### config.mk
export PLATFORM = asap7
export DESIGN_NAME = a2rt_seq
export DESIGN_NICKNAME = d
export VERILOG_FILES = /design/src/rtl/a2rt_seq.sv
export SDC_FILE = /design/constraint.sdc
export NUM_CORES = 1
export LEC_CHECK = 0
export ABC_AREA = 1
export BUFFER_PORTS_ARGS = -buffer_cell BUFx2_ASAP7_75t_R
export CORE_ASPECT_RATIO = 0.8
export CORE_MARGIN = 1.2
export CORE_UTILIZATION = 35
export CORNER = WC
export DETAILED_ROUTE_END_ITERATION = 10
export PLACE_DENSITY = 0.62
export REMOVE_ABC_BUFFERS = 1
export SYNTH_ARGS = -nofsm -noshare
export SYNTH_HDL_FRONTEND = slang
export SYNTH_SLANG_ARGS = --single-unit
### constraint.sdc
# times in ps, capacitances in fF
create_clock -name clk -period 477 [get_ports clk]
set_input_delay 47.7 -clock clk [delete_from_list [all_inputs] [get_ports clk]]
set_output_delay 47.7 -clock clk [all_outputs]
set_load 1 [all_outputs]
### src/rtl/a2rt_seq.sv
// rtl/a2rt_seq.sv - ASCII render sequencer: pixel/cell counters, bank swap, 1-deep output stage
module a2rt_seq #(
    parameter int SCREEN_WIDTH  = 800,
    parameter int SCREEN_HEIGHT = 600,
    parameter int ASCII_WIDTH   = 8,
    parameter int ASCII_HEIGHT  = 16,
    localparam int XW = $clog2(SCREEN_WIDTH),
    localparam int CW = $clog2(SCREEN_WIDTH / ASCII_WIDTH),
    localparam int LW = $clog2(ASCII_HEIGHT),
    localparam int RW = $clog2((SCREEN_HEIGHT + ASCII_HEIGHT - 1) / ASCII_HEIGHT)
) (
    input  logic          clk,
    input  logic          rst,
    input  logic          enable_i,
    input  logic          rts_i,
    input  logic          eow_i,
    output logic          rtr_o,
    input  logic          rtr_i,
    output logic          rts_o,
    output logic          eow_o,
    output logic [XW-1:0] pix_x,
    output logic [CW-1:0] cell_col,
    output logic [LW-1:0] line_in_cell,
    output logic [RW-1:0] cell_row,
    output logic          bank_sel,
    output logic          acc_en,
    output logic          acc_clear,
    output logic          frame_done,
    output logic          err_short,
    output logic          err_long,
    input  logic          err_clr
);
    localparam int YW  = $clog2(SCREEN_HEIGHT);
    localparam int AWL = $clog2(ASCII_WIDTH);
    localparam logic [XW-1:0] X_LAST      = XW'(SCREEN_WIDTH - 1);
    localparam logic [XW-1:0] X_CELL_MASK = XW'(ASCII_WIDTH - 1);
    localparam logic [LW-1:0] LIC_LAST    = LW'(ASCII_HEIGHT - 1);
    localparam logic [YW-1:0] Y_LAST      = YW'(SCREEN_HEIGHT - 1);

    typedef enum logic [1:0] {IDLE, ACTIVE, SWAP} state_t;

    state_t        state;
    state_t        state_nxt;
    logic [YW-1:0] line_cnt;
    logic          swap_eof;
    logic          accept;
    logic          x_last;
    logic          line_end;
    logic          band_end;
    logic          frame_end;

    assign rtr_o     = (state == ACTIVE) & (~rts_o | rtr_i);
    assign accept    = rts_i & rtr_o;
    assign x_last    = (pix_x == X_LAST);
    assign line_end  = accept & (eow_i | x_last);
    // Frame end counts real lines, so a partial last band still closes the frame.
    assign frame_end = line_end & (line_cnt == Y_LAST);
    assign band_end  = line_end & ((line_in_cell == LIC_LAST) | (line_cnt == Y_LAST));
    assign acc_en    = accept;
    assign acc_clear = accept & (line_in_cell == '0) & ((pix_x & X_CELL_MASK) == '0);
    assign cell_col  = CW'(pix_x >> AWL);

    always_comb begin
        state_nxt = state;
        case (state)
            IDLE:    if (enable_i) state_nxt = ACTIVE;
            ACTIVE:  if (band_end) state_nxt = SWAP;
            SWAP:    state_nxt = (swap_eof && !enable_i) ? IDLE : ACTIVE;
            default: state_nxt = IDLE;
        endcase
    end

    always_ff @(posedge clk) begin
        if (rst) begin
            state        <= IDLE;
            swap_eof     <= 1'b0;
            pix_x        <= '0;
            line_in_cell <= '0;
            cell_row     <= '0;
            line_cnt     <= '0;
            bank_sel     <= 1'b0;
            rts_o        <= 1'b0;
            eow_o        <= 1'b0;
            frame_done   <= 1'b0;
            err_short    <= 1'b0;
            err_long     <= 1'b0;
        end else begin
            state      <= state_nxt;
            frame_done <= frame_end;
            if (band_end) begin
                swap_eof <= frame_end;
                bank_sel <= ~bank_sel;
            end
            if (accept) begin
                rts_o <= 1'b1;
                eow_o <= line_end;
            end else if (rtr_i) begin
                rts_o <= 1'b0;
            end
            if (line_end) begin
                pix_x <= '0;
                if (frame_end) begin
                    line_in_cell <= '0;
                    cell_row     <= '0;
                    line_cnt     <= '0;
                end else begin
                    line_cnt     <= line_cnt + YW'(1);
                    line_in_cell <= line_in_cell + LW'(1);
                    if (line_in_cell == LIC_LAST) cell_row <= cell_row + RW'(1);
                end
            end else if (accept) begin
                pix_x <= pix_x + XW'(1);
            end
            // A new error in the clearing cycle wins over err_clr.
            err_short <= (err_short & ~err_clr) | (accept & eow_i & ~x_last);
            err_long  <= (err_long & ~err_clr) | (accept & x_last & ~eow_i);
        end
    end
endmodule

After elaboration in Yosys (flattened, before gate mapping)
Index checks and enable logic that the tools add are counted.

Add/sub/neg operators: 4. Equal/unequal tests: 7. Mux-type cells: 10. Bitwise operators: 23. Reduce and logical (&&, ||, !) cells: 10.

Operator list (count): $add A10 B1 Y10 const B (2); $eq A10 B10 Y1 const B (2); $and A1 B1 Y1 (13); $mux W6 (2); $logic_not A10 Y1 (1); $mux W10 (1); $add A6 B1 Y6 const B (1); $pmux W2 S3 (1); $not A1 Y1 (5); $or A1 B1 Y1 (5); $add A4 B1 Y4 const B (1); $eq A4 B4 Y1 const B (1); $logic_not A4 Y1 (1); $mux W2 (2); $mux W4 (1); $ne A2 B2 Y1 const B (2); $reduce_and A2 Y1 (2); $reduce_bool A2 Y1 (2); $mux W1 (3); $eq A2 B1 Y1 const B (1); $eq A2 B2 Y1 const B (1); $logic_not A2 Y1 (1); $reduce_or A2 Y1 (1); $logic_and A1 B1 Y1 (1); $logic_not A1 Y1 (1).

Register bits after elaboration: 39. Bits of input ports: 7. Output and inout port bits: 36. Logic and storage cells: 66.

Logic depth before layout (Yosys ltp)
Gate-level depths: netlist of run 1.

Depth after elaboration: 8. Mapped depth: 10. Mapped depth without buffers: 8.

Worst setup path after synthesis of run 1
No wires, ideal clock.

Kind: reg-to-reg. Start: register state[1]. End: register line_cnt[9]. Data arrival time: 377.4 ps. Data required time: 447.1 ps. Path slack: 69.7 ps. Cell stages (with the launch flop): 8. Path buffers: 0. Clock period less this slack: 407.3 ps. Path through: DFFHQNx1 > NAND2x2 > NOR3x2 > NAND2x1 > OAI21x1 > AOI21x1 > INVx3 > AOI21x1.

Cells in the longest elaborated chain, start to end: 6.

RTL lines: start: declaration (line 42) `state_t state;`; start signal: assignment (line 88) `state <= state_nxt;`; $eq A2 B1 Y1 (*) (line 52) `assign rtr_o = (state == ACTIVE) & (~rts_o | rtr_i);`; $and A1 B1 Y1 (*) (line 52); $and A1 B1 Y1 (*) (line 53) `assign accept = rts_i & rtr_o;`; $and A1 B1 Y1 (*) (line 55) `assign line_end = accept & (eow_i | x_last);`; $and A1 B1 Y1 (line 57) `assign frame_end = line_end & (line_cnt == Y_LAST);`; $mux W10 (line 102) `if (frame_end) begin`; end signal: assignment (line 107) `line_cnt <= line_cnt + YW'(1);`; end: declaration (line 44) `logic [YW-1:0] line_cnt;`.

Mark *: on every way between the ends. The rest lies on a longest branch, timed or not. A chain may end at the register's enable or synchronous reset.

Worst setup path in the final report of run 1
Start: register state[0]. End: output port acc_clear.

Cells in the longest elaborated chain, start to end: 5.

RTL lines: $eq A2 B1 Y1 (line 52); $and A1 B1 Y1 (line 52); $and A1 B1 Y1 (line 53); $and A1 B1 Y1 (2 in series) (line 60) `assign acc_clear = accept & (line_in_cell == '0) & ((pix_x & X_CELL_MASK) == '0);`; end: declaration (line 27) `output logic acc_clear,`.

No other way between the ends.

==> results.toml, run 1 <==
[outcome]
status = "completed"

[synth]
synthArstFlopShare = 0
yosys.area.top_type = "DFFHQNx1"
yosys_warnings = 1
netlist_instances = 276
syn_area_sq_um = 32.48
syn_avg_cell_area_sq_um = 0.1177
synth_top_cells_by_area = "DFFHQNx1 35%, NOR2x1 11%, AOI21x1 8.6%"
yosysMostFrequentCell = "INVx1"
ys_types = 27
ys_seq_elements = 39
synth_commonest_cells = "48 x INVx1, 41 x NOR2x1, 39 x DFFHQNx1, 24 x AOI21x1, 20 x NAND2x1"
synthFlopType = "DFFHQNx1"
ys_seq_area_frac = 0.3501
yosysTopAreaCellShare = 0.3501

[clock_tree]
cts_buffers = 5
clockBufferDepth = 2
cts.root.buffer_cell = "BUFx4"
clk_latency_ps = 80
cts_tree = "done"
cts_setup_buffers = 0
htreeDepth = 2
clock-sinks = 39
clk_pin_slew_ps = 35
postCtsHoldBufs = 0

[sta]
fin_setup_tns_ps = 0
fin_skew_ps = 5.357
slew_headroom = 0.4482
rsz0062_at_grt = "false"
timing.final.crit_share = 0.9622
max_freq_mhz = 2179
hold_viol = 0
drv_slew = 0
setup_viol_count_final = 0
period_needed_ps = 459.0
worst_slew_pin_slew_ps = 176.6

[global_route]
gr-total-overflow = 0
grt_max_degree = 13
grt_pass1_vias = 2162
grt_pass1_wl_microns = 1006
grt_usage = 0.05208

[route]
vias = 2231
m2_length_microns = 283
wl_per_cell_microns = 1.569
firstDrtPassIters = 3
vias_per_cell = 5.795
wl_microns = 604
detail-route-antenna-nets = 0
wl_m3_microns = 282
dr_wl_m4_microns = 25
dr.first_iter.drc_count = 56
drc_errors = 0

[critical_path]
worstSetupStartpointType = "flip-flop"
cpLargestDelayFamily = "simple AND/OR/NAND/NOR gates"
endpoint_kind = "output port"
timing.rr.end = "line_cnt[9]$_SDFFE_PP0P_"
ff2ff_setup_slack_ps = 26
slowest_delay_ps = 96
critPathSlowestCell = "DFFHQNx1"
required_ps = 429
cp_num_buf_inv = 3
reg2reg_depth = 7
crit_chain = "INVx2, NAND2x2, NOR3x2, BUFx4f, AND5x1, BUFx2"
r2r-start = "state[1]$_SDFFE_PP0P_"
crit_type = "flip-flop to output port"
critPathMaxFanout = 9
cp.arrival_ps = 411

[finish]
stdcell_area_sq_um = 38.02
nNetsFinal = 329
drive_gt1_frac = 0.2786
area_delta_synth_final_pct = 17.06
diodes = 0
num-fill-cells = 486

[placed_design]
dp_hpwl_microns = 492.1
placement.io_buffers = 42
gp_congestion = 0.5467
dpl-instance-area_sq_um = 37.16

[die]
ioPinCount = 43
die_h_microns = 11.02
fp.dieW_microns = 13.17
initial_core_util = 0.3630
die_area_sq_um = 145.1
core_sq_um = 89.49
rows = 31

[worst_hold_path]
holdPathStages = 3
min_to = "err_long$_SDFF_PP0_"
hold_start = "err_clr"
hold_class = "input pin to flip-flop"

[job]
drv_cap = 0

[power_and_ir_drop]
leakage_nw = 488.2
vdd_drop_max_mv = 1.670
powerDensity_mw_per_mm2 = 3733
## state kept, by name (all words and copies together), names as in the netlist, 2 cells and up
register and count:
cell_row 6, state 2, pix_x 10, line_cnt 10, line_in_cell 4
## worst min-delay path: cells and delay by family
family / cells / cell delay (ps)
buf+inv: 1 / 23
simple gates: 1 / 28
compound gates: 1 / 12
## worst max-delay path by stage
stage	start	endpoint	slack, ps	depth (start not counted)
after floorplan	state[1]$_SDFFE_PP0P_	line_cnt[9]$_SDFFE_PP0P_	-10	7
after global placement	state[0]$_SDFFE_PP0P_	line_cnt[9]$_SDFFE_PP0P_	41	8
after detailed placement	state[1]$_SDFFE_PP0P_	line_cnt[9]$_SDFFE_PP0P_	30	7
after CTS	state[0]$_SDFFE_PP0P_	acc_clear	10	6
after global routing	state[0]$_SDFFE_PP0P_	line_cnt[9]$_SDFFE_PP0P_	0.08	8
final	state[0]$_SDFFE_PP0P_	acc_clear	18	6
## cells by family (layout without fill, tap and decap cells)
logic type	Yosys count	in the layout	share of synthesized area
buffers and inverters	65	112	0.1032
XOR/XNOR	3	3	0.01481
flip-flops	39	39	0.3501
AND/OR/NAND/NOR	108	108	0.3263
AO/OA/AOI/OAI	61	61	0.2056
## metal layers
layer / vias to the layer above / part of all wire / global-route usage
M1: 951 / - / -
M2: 1170 / 0.47 / 0.1261
M3: 73 / 0.47 / 0.09994
M4: 37 / 0.041 / 0.01628
M5: 0 / 0.022 / 0.009629
M6: 0 / 0 / 0
M7: - / 0 / 0
## layout make-up
class	instances	area, sq um	area share
Timing Repair Buffer	52	3.907	0.1028
Sequential cell	39	11.37	0.2991
Tap cell	62	1.808	0.04755
Inverter	52	2.362	0.06212
Multi-Input combinational cell	172	17.76	0.4670
Clock buffer	8	0.8165	0.02147
## placed cells by master, fill, tap and decap left out, types with 2 or more instances in the layout
cell      count
XOR2x2        3
BUFx4         5
NAND2x1      20
OR3x1         3
INVx3         2
BUFx4f        3
NOR3x1        4
AOI21x1      24
AO21x1       15
BUFx2        51
OAI21x1      14
NAND2x2       3
INVx2         2
OA21x2        6
INVx1        48
AND3x1       15
DFFHQNx1     39
AND2x2       11
NOR2x1       41
NAND3x1       5
## per-stage QoR
stage	cells	hold WS [ps]	utilization	setup WS (ps)	power [mW]
6_report	385	7.438	0.4249	18.03	0.1420
5_1_grt	385	5.124	0.4249	0.07977	0.1456
4_1_cts	385	6.454	0.4246	10.02	0.1425
3_5_place_dp	377	77.68	0.4153	29.68	0.09798
3_3_place_gp	377	76.04	0.4153	41.00	0.09794
2_1_floorplan	263	39.02	-	-9.658	0.09287
## power by group
part	switching, mW	internal [mW]
clock network	0.0246	0.0223
logic	0.00947	0.00612
registers	0.00113	0.0778
total	0.0352	0.106
## repair_timing
action	in CTS	in global routing
resized for setup	1	1
pin swaps	0	0
gates cloned	0	0
setup endpoints to repair	1	1
(Power assumes the default switching activity.)
==> run 2, diff against run 1 <==
--- a/config.mk
+++ b/config.mk
@@ -6,12 +6,13 @@
 export NUM_CORES = 1
 export LEC_CHECK = 0
 export ABC_AREA = 1
-export BUFFER_PORTS_ARGS = -buffer_cell BUFx2_ASAP7_75t_R
+export BUFFER_PORTS_ARGS = -buffer_cell BUFx4_ASAP7_75t_R
 export CORE_ASPECT_RATIO = 0.8
 export CORE_MARGIN = 1.2
 export CORE_UTILIZATION = 35
 export CORNER = WC
 export DETAILED_ROUTE_END_ITERATION = 10
+export MAX_ROUTING_LAYER = M5
 export PLACE_DENSITY = 0.62
 export REMOVE_ABC_BUFFERS = 1
 export SYNTH_ARGS = -nofsm -noshare
==> results.toml, run 2 (synthesized netlist as in run 1, its figures left out) <==
[worst_hold_path]
min_to = "line_cnt[8]$_SDFFE_PP0P_"
hold_start = "rst"
holdPathStages = 2
hold_class = "input pin to flip-flop"

[route]
vias_per_cell = 5.742
firstDrtPassIters = 3
drc_errors = 0
detail-route-antenna-nets = 0
vias = 2228
wl_per_cell_microns = 1.534
wl_microns = 595
dr.first_iter.drc_count = 32

[critical_path]
r2r-start = "state[1]$_SDFFE_PP0P_"
crit_start = "state[0]$_SDFFE_PP0P_"
endpoint_kind = "output port"
slowest_delay_ps = 95
crit_type = "flip-flop to output port"
cp_num_buf_inv = 3
crit_chain = "INVx2, NAND2x2, NOR3x2, BUFx6f, AND5x1, BUFx4"
cpLargestDelayFamily = "simple AND/OR/NAND/NOR gates"
worstSetupStartpointType = "flip-flop"
timing.rr.end = "line_cnt[9]$_SDFFE_PP0P_"
critPathMaxFanout = 9
cp.arrival_ps = 407
reg2reg_depth = 7
critPathSlowestCell = "DFFHQNx1"
required_ps = 429
ff2ff_setup_slack_ps = 26

[sta]
drv_slew = 0
slew_headroom = 0.4676
worst_slew_pin_slew_ps = 170.4
setup_viol_count_final = 0
fin_hold_ws_ps = 3.763
period_needed_ps = 454.2
fin_skew_ps = 4.754
hold_viol = 0
fin_setup_tns_ps = 0
rsz0062_at_grt = "false"
timing.final.crit_share = 0.9522
max_freq_mhz = 2202

[finish]
num-fill-cells = 463
area_delta_synth_final_pct = 21.63
diodes = 0
drive_gt1_frac = 0.2853
final_common_cell = "INVx1"
layout.cells.non_filler = 388
mostFrequentLayoutCells = "48 x INVx1, 47 x BUFx4, 41 x NOR2x1"
reg_top3 = "line_cnt x10, pix_x x10, cell_row x6"
nNetsFinal = 332

[clock_tree]
clockBufferDepth = 2
htreeDepth = 2
cts_buffers = 5
cts_tree = "done"
cts.root.buffer_cell = "BUFx4"
postCtsHoldBufs = 0
clk_pin_slew_ps = 35
clk_latency_ps = 81
clock-sinks = 39

[global_route]
grt_usage = 0.06780
grt_max_degree = 13
grt_pass1_wl_microns = 1007
grt_pass1_vias = 2177
gr-total-overflow = 0

[placed_design]
placement.io_buffers = 42
dp_hpwl_microns = 485.4
gp_congestion = 0.5970
placed_cells = 380

[outcome]
status = "completed"

[power_and_ir_drop]
powerDensity_mw_per_mm2 = 3716
vdd_drop_max_mv = 1.794
leakage_nw = 564.7

[die]
rows = 31
die_area_sq_um = 145.1
ioPinCount = 43
initial_core_util = 0.3630
die_h_microns = 11.02
fp.dieW_microns = 13.17
core_sq_um = 89.49

[job]
drv_cap = 0
-- run 2: what timing repair did --
action                     CTS  global route
hold endpoints to repair     0             0
setup endpoints to repair    1             1
resized for setup            1             2
setup buffers                0             0
-- run 2: final cells by class --
cell class                      count  area, sq um  share of cell area
Multi-Input combinational cell    172        17.76              0.4494
Sequential cell                    39        11.37              0.2878
Timing Repair Buffer               55        5.307              0.1343
Inverter                           52        2.362             0.05978
Tap cell                           62        1.808             0.04576
Clock buffer                        7       0.8311             0.02103
Clock inverter                      1      0.07290            0.001845
-- run 2: metal layers --
layer | wire (microns) | track usage | up-vias
M2 | 284 | 0.1279 | 1161
M4 | 29 | 0.01708 | 34
M1 | - | - | 957
M3 | 257 | 0.09281 | 76
M6 | 0 | - | 0
M7 | 0 | - | -
M5 | 22 | 0.01699 | 0
-- run 2: worst max-delay path by stage --
stage	end	depth (start not counted)
2_1_floorplan	line_cnt[9]$_SDFFE_PP0P_	7
3_3_place_gp	line_cnt[9]$_SDFFE_PP0P_	7
3_5_place_dp	line_cnt[9]$_SDFFE_PP0P_	8
4_1_cts	acc_clear	6
5_1_grt	line_cnt[9]$_SDFFE_PP0P_	7
6_report	acc_clear	6
-- run 2: per-stage QoR --
stage	util	power [mW]	instance area, sq um	worst slack (ps)
floorplan	-	0.09287	31.49	-9.658
global placement	0.4306	0.09919	38.53	40.34
detailed placement	0.4306	0.09919	38.53	31.15
CTS	0.4409	0.1478	39.45	4.931
global route	0.4415	0.1510	39.51	2.727
finish	0.4415	0.1468	39.51	22.79
-- run 2: report_power, final --
| group | internal, mW | switching, mW | total, mW |
|---|---|---|---|
| Clock | 0.0253 | 0.0253 | 0.0506 |
| Combinational | 0.00744 | 0.00936 | 0.0172 |
| Sequential | 0.0777 | 0.00111 | 0.0789 |
| Total | 0.111 | 0.0358 | 0.147 |
